`src/rtl/uart_pkg.sv`:
```
// Shared UART definitions: FSM state encoding, parity types, legal prescale
// values, the transmit-path mux select and a majority-vote helper.
package uart_pkg;

  localparam int unsigned ST_W = 3;

  localparam logic [ST_W-1:0] ST_IDLE   = 3'd0;
  localparam logic [ST_W-1:0] ST_START  = 3'd1;
  localparam logic [ST_W-1:0] ST_DATA   = 3'd2;
  localparam logic [ST_W-1:0] ST_PARITY = 3'd3;
  localparam logic [ST_W-1:0] ST_STOP   = 3'd4;

  localparam logic PAR_EVEN = 1'b0;
  localparam logic PAR_ODD  = 1'b1;

  localparam int unsigned PRESCALE_8  = 8;
  localparam int unsigned PRESCALE_16 = 16;
  localparam int unsigned PRESCALE_32 = 32;

  // Output mux select shared with the transmit path.
  typedef enum logic [1:0] {
    MUX_START = 2'd0,
    MUX_STOP  = 2'd1,
    MUX_DATA  = 2'd2,
    MUX_PAR   = 2'd3
  } mux_sel_t;

  function automatic logic maj3(input logic a, input logic b, input logic c);
    return (a & b) | (a & c) | (b & c);
  endfunction

endpackage

```
`src/rtl/uart_rx_sampler.sv`:
```
// Per-bit oversampling: edge counter, three mid-bit samples and majority vote.
// Strobes are combinational (_c) and only asserted while active.
module uart_rx_sampler
  import uart_pkg::*;
#(
  parameter int unsigned PRESCALE_W = 6
) (
  input  logic                  clk_rx,
  input  logic                  rst_rx,
  input  logic                  active,
  input  logic [PRESCALE_W-1:0] prescale,
  input  logic                  rx,
  output logic                  sample_done_c,
  output logic                  bit_val_c,
  output logic                  bit_end_c
);

  logic [PRESCALE_W-1:0] edge_cnt;
  logic [PRESCALE_W-1:0] half_c;
  logic [PRESCALE_W-1:0] last_c;
  logic                  smp_a;
  logic                  smp_b;

  assign half_c = prescale >> 1;
  assign last_c = prescale - PRESCALE_W'(1);

  // Wraps at the latched P-1 whatever P is, so odd prescales cannot stall it.
  always_ff @(posedge clk_rx or negedge rst_rx) begin
    if (!rst_rx) begin
      edge_cnt <= '0;
    end else if (!active || (edge_cnt == last_c)) begin
      edge_cnt <= '0;
    end else begin
      edge_cnt <= edge_cnt + PRESCALE_W'(1);
    end
  end

  // First two samples are held; the third is the live line at resolve time.
  always_ff @(posedge clk_rx or negedge rst_rx) begin
    if (!rst_rx) begin
      smp_a <= 1'b1;
      smp_b <= 1'b1;
    end else if (active) begin
      if (edge_cnt == (half_c - PRESCALE_W'(1))) begin
        smp_a <= rx;
      end
      if (edge_cnt == half_c) begin
        smp_b <= rx;
      end
    end
  end

  assign sample_done_c = active && (edge_cnt == (half_c + PRESCALE_W'(1)));
  assign bit_val_c     = maj3(smp_a, smp_b, rx);
  assign bit_end_c     = active && (edge_cnt == last_c);

endmodule

```
`src/rtl/uart_rx.sv`:
```
// UART receiver: start detect, LSB-first deserialize, optional parity and stop check.
// Optional UART_RX_SYNC_EN adds a 2-flop input synchronizer (2 cycles extra latency).
module uart_rx
  import uart_pkg::*;
#(
  parameter int unsigned DATA_WIDTH = 8,
  parameter int unsigned PRESCALE_W = 6
) (
  input  logic                  clk_rx,
  input  logic                  rst_rx,
  input  logic                  rx_in_rx,
  input  logic [PRESCALE_W-1:0] prescale_rx,
  input  logic                  par_en_rx,
  input  logic                  par_typ_rx,
  output logic [DATA_WIDTH-1:0] p_data_rx,
  output logic                  data_valid_rx,
  output logic                  par_err_rx,
  output logic                  stp_err_rx
);

  localparam int unsigned CNT_W = (DATA_WIDTH > 1) ? $clog2(DATA_WIDTH) : 1;
  localparam logic [CNT_W-1:0] LAST_BIT = CNT_W'(DATA_WIDTH - 1);

  logic                  rx_c;
  logic [ST_W-1:0]       state;
  logic [ST_W-1:0]       state_nxt;
  logic [PRESCALE_W-1:0] prescale_q;
  logic                  par_en_q;
  logic                  par_typ_q;
  logic                  par_err_q;
  logic [DATA_WIDTH-1:0] shreg;
  logic [CNT_W-1:0]      bit_cnt;
  logic                  active_c;
  logic                  latch_cfg_c;
  logic                  par_calc_c;
  logic                  dv_nxt;
  logic                  pe_nxt;
  logic                  se_nxt;
  logic                  sample_done_c;
  logic                  bit_val_c;
  logic                  bit_end_c;

`ifdef UART_RX_SYNC_EN
  logic [1:0] sync_q;

  always_ff @(posedge clk_rx or negedge rst_rx) begin
    if (!rst_rx) begin
      sync_q <= 2'b11;
    end else begin
      sync_q <= {sync_q[0], rx_in_rx};
    end
  end

  assign rx_c = sync_q[1];
`else
  assign rx_c = rx_in_rx;
`endif

  assign active_c   = (state != ST_IDLE);
  assign par_calc_c = (^shreg) ^ (par_typ_q == PAR_ODD);

  uart_rx_sampler #(
    .PRESCALE_W (PRESCALE_W)
  ) u_sampler (
    .clk_rx        (clk_rx),
    .rst_rx        (rst_rx),
    .active        (active_c),
    .prescale      (prescale_q),
    .rx            (rx_c),
    .sample_done_c (sample_done_c),
    .bit_val_c     (bit_val_c),
    .bit_end_c     (bit_end_c)
  );

  always_ff @(posedge clk_rx or negedge rst_rx) begin
    if (!rst_rx) begin
      state <= ST_IDLE;
    end else begin
      state <= state_nxt;
    end
  end

  // Next state and next-cycle frame result pulses.
  always_comb begin
    state_nxt   = state;
    latch_cfg_c = 1'b0;
    dv_nxt      = 1'b0;
    pe_nxt      = 1'b0;
    se_nxt      = 1'b0;
    case (state)
      ST_IDLE: begin
        if (!rx_c) begin
          state_nxt   = ST_START;
          latch_cfg_c = 1'b1;
        end
      end
      ST_START: begin
        if (sample_done_c && bit_val_c) begin
          state_nxt = ST_IDLE;
        end else if (bit_end_c) begin
          state_nxt = ST_DATA;
        end
      end
      ST_DATA: begin
        if (bit_end_c && (bit_cnt == LAST_BIT)) begin
          state_nxt = par_en_q ? ST_PARITY : ST_STOP;
        end
      end
      ST_PARITY: begin
        if (bit_end_c) begin
          state_nxt = ST_STOP;
        end
      end
      ST_STOP: begin
        if (sample_done_c) begin
          state_nxt = ST_IDLE;
          dv_nxt    = bit_val_c && !par_err_q;
          pe_nxt    = par_err_q;
          se_nxt    = !bit_val_c;
        end else if (bit_end_c) begin
          // Degenerate prescale never reaches the resolve point; drop the frame.
          state_nxt = ST_IDLE;
        end
      end
      default: begin
        state_nxt = ST_IDLE;
      end
    endcase
  end

  // Frame configuration, deserializer, bit counter and parity record.
  always_ff @(posedge clk_rx or negedge rst_rx) begin
    if (!rst_rx) begin
      prescale_q <= PRESCALE_W'(PRESCALE_8);
      par_en_q   <= 1'b0;
      par_typ_q  <= PAR_EVEN;
      par_err_q  <= 1'b0;
      shreg      <= '0;
      bit_cnt    <= '0;
    end else begin
      if (latch_cfg_c) begin
        prescale_q <= prescale_rx;
        par_en_q   <= par_en_rx;
        par_typ_q  <= par_typ_rx;
        par_err_q  <= 1'b0;
        bit_cnt    <= '0;
      end
      if ((state == ST_DATA) && sample_done_c) begin
        shreg <= {bit_val_c, shreg[DATA_WIDTH-1:1]};
      end
      if ((state == ST_DATA) && bit_end_c) begin
        bit_cnt <= (bit_cnt == LAST_BIT) ? '0 : bit_cnt + CNT_W'(1);
      end
      if ((state == ST_PARITY) && sample_done_c) begin
        par_err_q <= (bit_val_c != par_calc_c);
      end
    end
  end

  // Registered outputs; p_data_rx only moves with a good frame.
  always_ff @(posedge clk_rx or negedge rst_rx) begin
    if (!rst_rx) begin
      p_data_rx     <= '0;
      data_valid_rx <= 1'b0;
      par_err_rx    <= 1'b0;
      stp_err_rx    <= 1'b0;
    end else begin
      data_valid_rx <= dv_nxt;
      par_err_rx    <= pe_nxt;
      stp_err_rx    <= se_nxt;
      if (dv_nxt) begin
        p_data_rx <= shreg;
      end
    end
  end

endmodule

```
`config.mk`:
```
export PLATFORM = asap7
export DESIGN_NAME = uart_rx
export DESIGN_NICKNAME = d
export VERILOG_FILES = /design/src/rtl/uart_pkg.sv /design/src/rtl/uart_rx_sampler.sv /design/src/rtl/uart_rx.sv
export SDC_FILE = /design/constraint.sdc
export NUM_CORES = 1
export LEC_CHECK = 0
export BUFFER_PORTS_ARGS = -buffer_cell BUFx2_ASAP7_75t_R
export CORE_ASPECT_RATIO = 1.2
export CORE_MARGIN = 2
export CORE_UTILIZATION = 50
export CORNER = WC
export DETAILED_ROUTE_END_ITERATION = 7
export PLACE_DENSITY = 0.74
export SYNTH_ARGS = -nofsm -noshare
export SYNTH_HDL_FRONTEND = slang
export SYNTH_SLANG_ARGS = --single-unit
```
`constraint.sdc`:
```
# times in ps, capacitances in fF
create_clock -name clk_rx -period 840 [get_ports clk_rx]
set_clock_uncertainty 15 [all_clocks]
set_input_delay 168 -clock clk_rx [delete_from_list [all_inputs] [get_ports clk_rx]]
set_output_delay 168 -clock clk_rx [all_outputs]
set_load 1 [all_outputs]
```
After elaboration in Yosys (flattened, before gate mapping)
Index checks and enable logic that the tools add are counted.

storage, ports and cells
  flip-flop bits (word level) = 42
  bits of input ports = 11

operators by class
  add/subtract/negate cells = 5
  equal/unequal tests = 15
  multiplexer cells = 23
  bitwise operators = 6
  reduce and logical (&&, ||, !) cells = 20

operators with widths
  kind                                              count
  two-way mux 3 bit                                 11
  == test 6 bit                                     3
  case mux 3 bit (5 select lines)                   1
  two-way mux 1 bit                                 10
  logical AND 1 bit                                 8
  parity 8 bit                                      1
  adder 5 x 1 -> 6 bit, second input constant       1
  adder 6 x 1 -> 6 bit, second input constant       1
  == test 3 x 2 -> 1 bit, second input constant     2
  == test 3 bit, second input constant              2
  == test 6 x 5 -> 1 bit                            1
  two-way mux 6 bit                                 1
  != test 2 bit, second input constant              3
  != test 3 bit, second input constant              2
  subtractor 5 x 1 -> 6 bit, second input constant  1
  subtractor 6 x 1 -> 6 bit, second input constant  1
  AND reduction 5 bit                               1
  AND reduction 2 bit                               2
  nonzero test 2 bit                                2
  adder 3 x 1 -> 3 bit, second input constant       1
  AND 1 bit                                         3
  == test 3 x 1 -> 1 bit, second input constant     1
  logical NOT 1 bit                                 3
  logical NOT 3 bit                                 1
  other kinds (5)                                   6

Depth between registers and ports, before layout
Gate-level depths: netlist of run 1.

  depth after elaboration = 6
  depth in mapped cells = 10
  mapped depth without buffers = 7

Hierarchy
From an unflattened synthesis of run 1, not the netlist that was laid out.

unflattened totals
  cells, all modules = 280
  area total of the unflattened synthesis = 38.929 sq um

by module, submodules not included
  module           instances  cells an instance  area each (sq um)  seq. area each (sq um)
  uart_rx          1          169                25.107             12.889
  uart_rx_sampler  1          111                13.822             3.033

Least setup slack after synthesis of run 1
OpenSTA, ideal clock, no wires.

  kind = register -> register
  start = register prescale_q[3]
  end = register p_data_rx[3]
  data arrival time = 468.9 ps
  required time = 791.0 ps
  slack = 322.0 ps
  cell stages (with the launch flop) = 11
  buffers on the path = 3
  clock period less this slack = 518.0 ps
  cells stage by stage = DFFASRHQNx1 -> BUFx6f -> OR4x1 -> OA211x2 -> OR3x1 -> AND3x2 -> AND4x1 -> BUFx6f -> BUFx12f -> NAND2x2 -> OA21x2

on the way
  longest elaborated chain between the ends = 5

ends and longest elaborated chain
  element                 RTL line               text
  start, declared         uart_rx.sv:27          logic [PRESCALE_W-1:0] prescale_q;
  start signal, assigned  uart_rx.sv:134         prescale_q <= PRESCALE_W'(PRESCALE_8);
  start signal, assigned  uart_rx.sv:142         prescale_q <= prescale_rx;
  adder 5 x 1 -> 6 bit    uart_rx_sampler.sv:53  assign sample_done_c = active && (edge_cnt == (half_c + PRESCALE_W'(1)));
  == test 6 bit           uart_rx_sampler.sv:53
  logical AND 1 bit       uart_rx_sampler.sv:53
  two-way mux 1 bit       uart_rx.sv:115         if (sample_done_c) begin
  two-way mux 1 bit       uart_rx.sv:90          case (state)
  named net dv_nxt        uart_rx.sv:36          logic dv_nxt;
  end signal, assigned    uart_rx.sv:172         p_data_rx <= shreg;
  end, declared           uart_rx.sv:15          output logic [DATA_WIDTH-1:0] p_data_rx,

The timed path passes the listed nets, and every way through them passes these cells.
A chain may end at the register's enable or synchronous reset.

Worst setup path after layout of run 1
  start = register state[0]
  end = register p_data_rx[5]

on the way
  longest elaborated chain between the ends = 4
  elaborated cells between the ends (all ways) = 5

ends and longest elaborated chain
  element                 RTL line               text
  start, declared         uart_rx.sv:25          logic [ST_W-1:0] state;
  start signal, assigned  uart_rx.sv:79          state <= state_nxt;
  nonzero test 3 bit      uart_rx.sv:59          assign active_c = (state != ST_IDLE);
  logical AND 1 bit       uart_rx_sampler.sv:53
  two-way mux 1 bit       uart_rx.sv:115
  two-way mux 1 bit *     uart_rx.sv:90

Mark *: on every way between the ends. The rest lies on a longest branch, timed or not.

==> impl_metrics.tcl, run 1 <==
set metrics [dict create \
    vias 2469 \
    postSynthCellCount 272 \
    avgRoutedWirePerCell_microns 1.651 \
    first_global_vias 2270 \
    die_area_sq_um 162.9 \
    n_antenna_cell 0 \
    synth.ff_latch_count 42 \
    yosys.area.top_type "DFFASRHQNx1" \
    synth.top_cells.by_area "DFFASRHQNx1 42%, XNOR2x2 6.7%, AND3x1 5.5%" \
    swShare_pct 39.84 \
    max_freq_mhz 1524 \
    min_period_over_period_pct 78.13 \
    synth-seq-area-share_pct 41.57 \
    min_path_type "in -> async" \
    syn-cell-area_sq_um 38.30 \
    p_seq_share_pct 34.9 \
    grt_max_degree 24 \
    dr_wl_m3_microns 341 \
    relSlewSlack_pct 28.94 \
    cp_data_arrival_time_ps 697 \
    htree_levels 2 \
    p_int_mw 0.1559 \
    clock_power_share_pct 9.8 \
    min_period_ps 656.3 \
    cap_violations 0 \
    crit_fanout 17 \
    finalHoldViolCount 0 \
    avgSynthCellArea_sq_um 0.1408 \
    critPathLaunchType "register" \
    cts_buffers 5 \
    yosysTopAreaCellShare_pct 41.57 \
    drc_errors 0 \
    cp-end-kind "register" \
    postCtsResizedCells 0 \
    vdd_ir_drop_max_mv 1.628 \
    clock-sinks 42 \
    setup_viol 0 \
    critical_path_required_ps 880 \
    port_buffers 21 \
    finalSetupTns_ps 0 \
    status "completed" \
    wl_m4_microns 55 \
    die_y_microns 13.59 \
    path_clk_slew_ps 61 \
    cts_setup_buffers 0 \
    core_area_sq_um 72.38 \
    clock-root-buffer "BUFx2" \
    drt_first_pass_iters 2 \
    clkLatencyLatePin_ps 82 \
    drt.antenna.violating_nets 0 \
    routed_wl_microns 652 \
    worstSetupPathType "reg -> reg" \
    grt_pass1_wl_mm 1.077 \
    synthToLayoutAreaGrowth_pct 11.80 \
    synthArstFlopShare_pct 100.0 \
    combPwrFrac_pct 55.2 \
    clockBufferDepth 2 \
    final_util_pct 59.17 \
    synthFlopType "DFFASRHQNx1" \
    pwr_density_cell_nw_per_um2 6068 \
    post-dp-hpwl_microns 499.9 \
    viasPerCell 6.251 \
    cts_hold_buf 0 \
    p_sw_mw 0.1035 \
    cts_tree "done" \
    yosys_warnings 1 \
    globalplace.congestion 0.5755 \
    rsz0062_at_grt "false" \
    synth_cell_types 36 \
    io_pins 22 \
    drt_iter0_drc 57 \
    wl_m2_microns 240 \
    tightestPinTransition_ps 227.4 \
    p_leak_nw 394.9 \
    overflow 0 \
    drive_above_1_share_pct 29.66 \
    start_util_pct 52.92 \
    n_fill_cell 404 \
    rows 34 \
    grt_use_total_pct 4.949 \
    slew_violations 0 \
    nets 337 \
    die_x_microns 11.99 \
]
==> cell type report <==
cell class / instances / area [sq um] / share of cell area, %
Clock inverter: 1 / 0.1021 / 0.2383
Clock buffer: 7 / 0.6415 / 1.498
Sequential cell: 42 / 15.92 / 37.18
Tie cell: 42 / 1.837 / 4.290
Timing Repair Buffer: 22 / 1.604 / 3.745
Multi-Input combinational cell: 178 / 19.20 / 44.84
Tap cell: 68 / 1.983 / 4.631
Inverter: 35 / 1.531 / 3.575
==> Yosys cell counts (3+ instances only) <==
cell,number
AND2x2,11
AND4x1,5
XOR2x2,6
OAI21x1,3
OR3x1,7
OR4x1,3
BUFx6f,3
AO21x1,15
DFFASRHQNx1,42
INVx1,35
AOI21x1,7
OA21x2,19
OA211x2,5
AND3x1,24
BUFx2,10
NAND2x1,22
AND5x1,3
XNOR2x2,16
NOR2x1,12
OR2x2,4
==> metal layers <==
layer  vias to the layer above  global-route usage [%]  share of wire (%)
M1                         965                       -                  -
M2                        1371                   10.28                 37
M3                         117                   10.83                 52
M4                          16                   1.556                8.4
M5                           0                   1.211                2.0
M6                           0                       0                  0
M7                           -                       0                  0
==> path summary, 6_finish.rpt <==
check	start	to	slack, ps	cells past startpoint
min	rst_rx	prescale_q[4]	77	1
min reg2reg	bit_cnt[2]	bit_cnt[2]	78	1
max	state[0]	p_data_rx[5]	184	6
max in group asynchronous	rst_rx	u_sampler.smp_a	531	2
max reg2reg	state[0]	p_data_rx[5]	184	6
min in group clk_rx	bit_cnt[2]	bit_cnt[2]	78	1
==> cell families (layout without fill, tap and decap cells) <==
group                      Yosys count  after routing  share of synthesized area, %
AOI/OAI and AO/OA                   58             58                         16.63
xor gates and xnor gates            22             22                         9.212
adders and majority gates            1              1                        0.3426
buffers and inverters               51             65                         8.184
DFF                                 42             42                         41.57
other                                1             42                        0.1142
and+or+nand+nor                     97             97                         23.94
==> layout by cell type (no fill, tap or decap), types with 7 or more instances in the layout <==
cell / netlist / routed
AND2x2: 11 / 11
XNOR2x2: 16 / 16
DFFASRHQNx1: 42 / 42
OR3x1: 7 / 7
BUFx2: 10 / 28
OA21x2: 19 / 19
TIEHIx1: 1 / 42
NAND2x1: 22 / 22
AND3x1: 24 / 24
NOR2x1: 12 / 12
INVx1: 35 / 35
AO21x1: 15 / 15
AOI21x1: 7 / 7
==> flip-flops by register name, indices dropped and copies added (netlist names) <==
name and flops:
bit_cnt 3, par_en_q 1, data_valid_rx 1, par_err_q 1, par_typ_q 1, stp_err_rx 1, par_err_rx 1, prescale_q 6
u_sampler.smp_a 1, state 3, p_data_rx 8, u_sampler.smp_b 1, shreg 8, u_sampler.edge_cnt 6
==> power by group through the flow <==
stage	registers (mW)	clock network (mW)	logic (mW)
floorplan	0.0774	0	0.153
global placement	0.0914	0	0.142
detailed placement	0.0921	0	0.143
CTS	0.0907	0.0260	0.143
global route	0.0928	0.0277	0.150
finish	0.0908	0.0256	0.144
==> worst max-delay path, cell delays in order (launching register included) <==
cell	delay, ps
DFFASRHQNx1	154
NAND3x2	75
OA21x2	45
OA211x2	39
AND3x2	75
AND4x1	152
OA21x2	68
==> through the flow <==
| step | worst slack (ps) | hold slack [ps] | cell area [sq um] | instances | power (mW) |
|---|---|---|---|---|---|
| after floorplan | 322.0 | 72.95 | 40.10 | 313 | 0.2303 |
| after global placement | 206.0 | 77.16 | 42.08 | 387 | 0.2331 |
| after detailed placement | 191.8 | 78.50 | 42.08 | 387 | 0.2348 |
| after CTS | 185.3 | 76.45 | 42.82 | 395 | 0.2600 |
| after global routing | 163.6 | 72.25 | 42.82 | 395 | 0.2705 |
| final | 183.7 | 77.06 | 42.82 | 395 | 0.2599 |
No activity file was read; power rests on OpenSTA's default activity.
==> run 2: changes to the inputs <==
==> constraint.sdc (replaced) <==
# times in ps, capacitances in fF
create_clock -name clk_rx -period 670 [get_ports clk_rx]
set_clock_uncertainty 15 [all_clocks]
set_input_delay 134 -clock clk_rx [delete_from_list [all_inputs] [get_ports clk_rx]]
set_output_delay 134 -clock clk_rx [all_outputs]
set_load 1 [all_outputs]
==> run 2 against run 1 <==
  * Non-clock buffer count rose by 4
  * Critical path depth rose by 2
  * Via count rose by 1.3%
  * Routed wire length did not move
  * First-iteration DRC count rose by 37%
  * Critical path type unchanged
  * Largest cell class unchanged
  * Highest routed layer unchanged
==> impl_metrics.tcl, run 2 (synthesis results as in run 1) <==
set metrics [dict create \
    drt_iter0_drc 78 \
    finalHoldViolCount 0 \
    postCtsResizedCells 0 \
    max_freq_mhz 1638 \
    drc_errors 0 \
    cts_setup_buffers 0 \
    die_area_sq_um 162.9 \
    critical_path_required_ps 712 \
    crit_fanout 17 \
    min_period_ps 610.6 \
    grt_max_degree 24 \
    cts_hold_buf 0 \
    synthToLayoutAreaGrowth_pct 12.56 \
    finalInstanceArea_sq_um 43.11 \
    worstSetupPathType "reg -> reg" \
    critPathLaunchType "register" \
    dp_slack_ps 71.41 \
    path_cells "OR4x1 > OA211x2 > OR3x1 > AND3x2 > AND4x1 > BUFx2 > NAND2x1 > OA21x2" \
    vdd_ir_drop_max_mv 2.132 \
    p_leak_nw 400.8 \
    path_clk_slew_ps 60 \
    slew_violations 0 \
    final_util_pct 59.57 \
    clock-sinks 42 \
    finalSetupTns_ps 0 \
    setup_slack_ps 59.39 \
    overflow 0 \
    max_stage_delay_ps 156 \
    nets 341 \
    htree_levels 2 \
    status "completed" \
    drive_above_1_share_pct 30.51 \
    cp_slowest_cell "DFFASRHQNx1" \
    cts_tree "done" \
    first_global_vias 2278 \
    cp_data_arrival_time_ps 653 \
    grt_use_total_pct 4.932 \
    power_mw 0.3272 \
    crit_family "simple AND/OR/NAND/NOR gates" \
    n_antenna_cell 0 \
    port_buffers 21 \
    start_util_pct 52.92 \
    core_area_sq_um 72.38 \
    grt_pass1_wl_mm 1.072 \
    worst-path-buf-inv 1 \
    min_period_over_period_pct 91.14 \
    min_path_type "in -> async" \
    relSlewSlack_pct 50.51 \
    viasPerCell 6.266 \
    clkLatencyLatePin_ps 82 \
    post-dp-hpwl_microns 509.1 \
    io_pins 22 \
    drt_first_pass_iters 3 \
    cp-end-kind "register" \
    final_cell_mix "42 x DFFASRHQNx1, 42 x TIEHIx1, 35 x INVx1" \
    routed_wl_microns 652 \
    largestRegisters "p_data_rx: 8 flops, shreg: 8 flops" \
    avgRoutedWirePerCell_microns 1.634 \
    rsz0062_at_grt "false" \
    pwr_density_cell_nw_per_um2 7589 \
    globalplace.congestion 0.5544 \
    clock-root-buffer "BUFx2" \
    die_y_microns 13.59 \
    tightestPinTransition_ps 158.4 \
    setup_viol 0 \
    vias 2500 \
    dpl-instance-area_sq_um 42.37 \
    cts_buffers 5 \
    cap_violations 0 \
    die_x_microns 11.99 \
    drt.antenna.violating_nets 0 \
    clockBufferDepth 2 \
    rows 34 \
    n_fill_cell 388 \
]
==> run 2: cell count changes in the layout (fill, tap and decap cells not counted) <==
cell	delta
BUFx2	+4
==> run 2: power by group <==
part	internal [mW]	total, mW	switching (mW)
Combinational	0.106	0.183	0.0760
Clock	0.0129	0.0321	0.0192
Sequential	0.0775	0.112	0.0349
Total	0.197	0.327	0.130
==> run 2: per-layer routing <==
layer  global-route usage (%)  wire length (microns)  vias up
M7                          0                      0        -
M6                          0                      0        0
M5                      1.261                     14        0
M4                      1.316                     45       18
M3                      11.00                    347      113
M2                      10.16                    245     1396
M1                          -                      -      973
==> run 2: final cells by class <==
type	instances	area (sq um)	share of cell area (%)
Clock buffer	7	0.6415	1.488
Clock inverter	1	0.1021	0.2367
Inverter	35	1.531	3.551
Multi-Input combinational cell	178	19.20	44.54
Sequential cell	42	15.92	36.93
Tap cell	68	1.983	4.599
Tie cell	42	1.837	4.261
Timing Repair Buffer	26	1.895	4.396
==> run 2: path summary, 6_finish.rpt <==
kind / startpoint / slack [ps] / to / cells after the start
max in group asynchronous: rst_rx / 435 / shreg[3] / 2
setup / recovery: prescale_q[2] / 59 / p_data_rx[4] / 8
hold / removal: rst_rx / 49 / u_sampler.edge_cnt[3] / 1
min in group clk_rx: par_typ_rx / 58 / par_typ_q / 2
setup reg to reg: prescale_q[2] / 59 / p_data_rx[4] / 8
hold reg to reg: bit_cnt[2] / 76 / bit_cnt[2] / 1
==> run 2: worst reg2reg max path: stages, from the launching register on <==
cell and delay [ps]:
DFFASRHQNx1 156, OR4x1 84, OA211x2 63, OR3x1 43, AND3x2 52, AND4x1 40
BUFx2 63, NAND2x1 34, OA21x2 36
==> run 2: per-stage QoR <==
| stage | cells | hold slack, ps |
|---|---|---|
| after floorplan | 313 | 72.95 |
| after global placement | 391 | 76.78 |
| after detailed placement | 391 | 78.77 |
| after CTS | 399 | 49.50 |
| after global routing | 399 | 48.16 |
| final | 399 | 48.91 |
==> run 3: changes to the inputs <==
--- a/config.mk
+++ b/config.mk
@@ -6,12 +6,16 @@
 export NUM_CORES = 1
 export LEC_CHECK = 0
 export BUFFER_PORTS_ARGS = -buffer_cell BUFx2_ASAP7_75t_R
+export CAP_MARGIN = 25
 export CORE_ASPECT_RATIO = 1.2
 export CORE_MARGIN = 2
 export CORE_UTILIZATION = 50
 export CORNER = WC
 export DETAILED_ROUTE_END_ITERATION = 7
 export PLACE_DENSITY = 0.74
+export REMOVE_ABC_BUFFERS = 1
 export SYNTH_ARGS = -nofsm -noshare
 export SYNTH_HDL_FRONTEND = slang
+export SYNTH_HIERARCHICAL = 1
+export SYNTH_MINIMUM_KEEP_SIZE = 0
 export SYNTH_SLANG_ARGS = --single-unit
==> run 3 against run 2 <==
  * Clock power decreased by 7.8%
  * Combinational power increased by 9%
  * Global-route usage decreased by 0.23 points
  * Fmax decreased by 3.5%
  * Register-to-register slack got worse by 22 ps
  * Core utilization decreased by 1.4 points
  * Sequential power decreased by 12%
  * Critical path type unchanged
  * Critical endpoint is now bit_cnt[1]
  * Largest power group unchanged
==> impl_metrics.tcl, run 3 <==
set metrics [dict create \
    n_antenna_cell 0 \
    n_fill_cell 409 \
    drt.antenna.violating_nets 0 \
    drt_first_pass_iters 2 \
    postSynthCellCount 280 \
    finalSetupTns_ps 0 \
    start_util_pct 51.55 \
    synth-seq-area-share_pct 40.90 \
    synth-adder-area-share_pct 0.3371 \
    crit_fanout 9 \
    rows 35 \
    status "completed" \
    cts_buffers 5 \
    grt_use_total_pct 4.701 \
    finalHoldViolCount 0 \
    critPathLaunchType "register" \
    post-dp-hpwl_microns 480.1 \
    core_area_sq_um 75.52 \
    final_cell_mix "42 x INVx1, 42 x DFFASRHQNx1, 42 x TIEHIx1" \
    port_buffers 21 \
    io_pins 22 \
    slew_violations 0 \
    cts_tree "done" \
    synthArstFlopShare_pct 100.0 \
    overflow 0 \
    min_path_type "in -> async" \
    power_mw 0.3274 \
    synthTopCellsByCount "42 x DFFASRHQNx1, 42 x INVx1, 19 x AO21x1" \
    cp_data_arrival_time_ps 679 \
    clock-sinks 42 \
    holdWs_ps 46.90 \
    clock-root-buffer "BUFx2" \
    die_area_sq_um 164.7 \
    yosys_warnings 33 \
    yosysTopAreaCellShare_pct 40.90 \
    synth_cell_types 37 \
    routed_wl_microns 609 \
    rsz0062_at_grt "false" \
    die_x_microns 12.05 \
    synthFlopType "DFFASRHQNx1" \
    yosys.area.top_type "DFFASRHQNx1" \
    dp_cells 402 \
    dpl-instance-area_sq_um 43.10 \
    vdd_ir_drop_max_mv 1.888 \
    max_freq_mhz 1580 \
    synth.top_cells.by_area "DFFASRHQNx1 41%, XNOR2x2 6.2%, INVx1 4.7%" \
    fin_cells 410 \
    postCtsResizedCells 0 \
    synthToLayoutAreaGrowth_pct 12.92 \
    syn-cell-area_sq_um 38.93 \
    cts_setup_buffers 0 \
    p_leak_nw 420.8 \
    synthSimpleGateAreaFrac_pct 20.94 \
    setup_viol 0 \
    avgRoutedWirePerCell_microns 1.485 \
    finalInstanceArea_sq_um 43.96 \
    grt_pass1_wl_mm 1.041 \
    cp-end-kind "register" \
    pwr_density_cell_nw_per_um2 7447 \
    htree_levels 2 \
    first_global_vias 2261 \
    vias 2471 \
    tightestPinTransition_ps 172.8 \
    synth_comb_area_leader "simple AND/OR/NAND/NOR gates" \
    min_period_over_period_pct 94.44 \
    critical_path_required_ps 717 \
    cap_violations 0 \
    drt_iter0_drc 139 \
    avgSynthCellArea_sq_um 0.1390 \
    grt_max_degree 25 \
    relSlewSlack_pct 45.99 \
    globalplace.congestion 0.5330 \
    die_y_microns 13.67 \
    clkLatencyLatePin_ps 86 \
    largestRegisters "p_data_rx: 8 flops, shreg: 8 flops" \
    synth_compound_area_share_pct 16.40 \
    synth.ff_latch_count 42 \
    cts_hold_buf 0 \
    clockBufferDepth 2 \
    nets 350 \
    min_period_ps 632.7 \
    viasPerCell 6.027 \
    drive_above_1_share_pct 31.47 \
    path_clk_slew_ps 67 \
    worstSetupPathType "reg -> reg" \
    drc_errors 0 \
    synth_xor_area_share_pct 11.69 \
]
## run 3: per-layer routing
| metal | wire (microns) | share of wire, % | vias to the layer above | GRT usage, % |
|---|---|---|---|---|
| M7 | 0 | 0 | - | 0 |
| M6 | 0 | 0 | 0 | 0 |
| M5 | 10 | 1.6 | 0 | 1.061 |
| M4 | 35 | 5.7 | 10 | 1.708 |
| M3 | 333 | 55 | 77 | 10.50 |
| M2 | 229 | 38 | 1402 | 9.425 |
| M1 | - | - | 982 | - |
## run 3: worst max-delay path: stages, from the launching register on
cell and delay (ps):
DFFASRHQNx1 105, INVx1 52, OR4x1 84, OR4x1 62, OA21x2 28, AO221x2 69, NOR2x1 25, AND4x1 72
AND2x2 45, OR3x1 24, AND2x2 27
## run 3: final cells by class
cell class                 count  area [sq um]  area share [%]
clock buffer                   5        0.3645          0.8292
sequential                    42         15.92           36.22
tie                           42         1.837           4.179
multi-input combinational    175         19.22           43.71
tap                           70         2.041           4.643
inverter                      43         1.895           4.312
clock inverter                 3        0.4957           1.128
timing repair buffer          30         2.187           4.975
## run 3: path summary, 6_finish.rpt
kind,startpoint,end,slack (ps),cells after the start
setup / recovery,prescale_q[3],bit_cnt[1],37,10
hold / removal,rst_rx,p_data_rx[6],47,1
setup reg to reg,prescale_q[3],bit_cnt[1],37,10
hold reg to reg,par_err_q,par_err_rx,74,1
max in group asynchronous,rst_rx,bit_cnt[2],433,2
min in group clk_rx,par_typ_rx,par_typ_q,49,2
## run 3: where the power goes
part           switching, mW  internal, mW  leakage, nW
Sequential            0.0207        0.0776         85.0
Combinational         0.0915         0.108          326
Clock                 0.0212       0.00838         9.44
Total                  0.133         0.194          421
## run 3: metrics by stage
stage                     setup WS, ps  utilization, %
after floorplan                  34.80               -
after global placement           61.29           57.07
after detailed placement         47.71           57.07
after CTS                        37.06           58.20
after global routing             17.54           58.20
final                            37.27           58.20
## run 3: logic make-up after synthesis
family          count (synthesis)
fa+ha+maj                       1
simple gates                   87
xor+xnor                       28
other cells                     2
flops                          42
buf+inv                        61
compound gates                 59
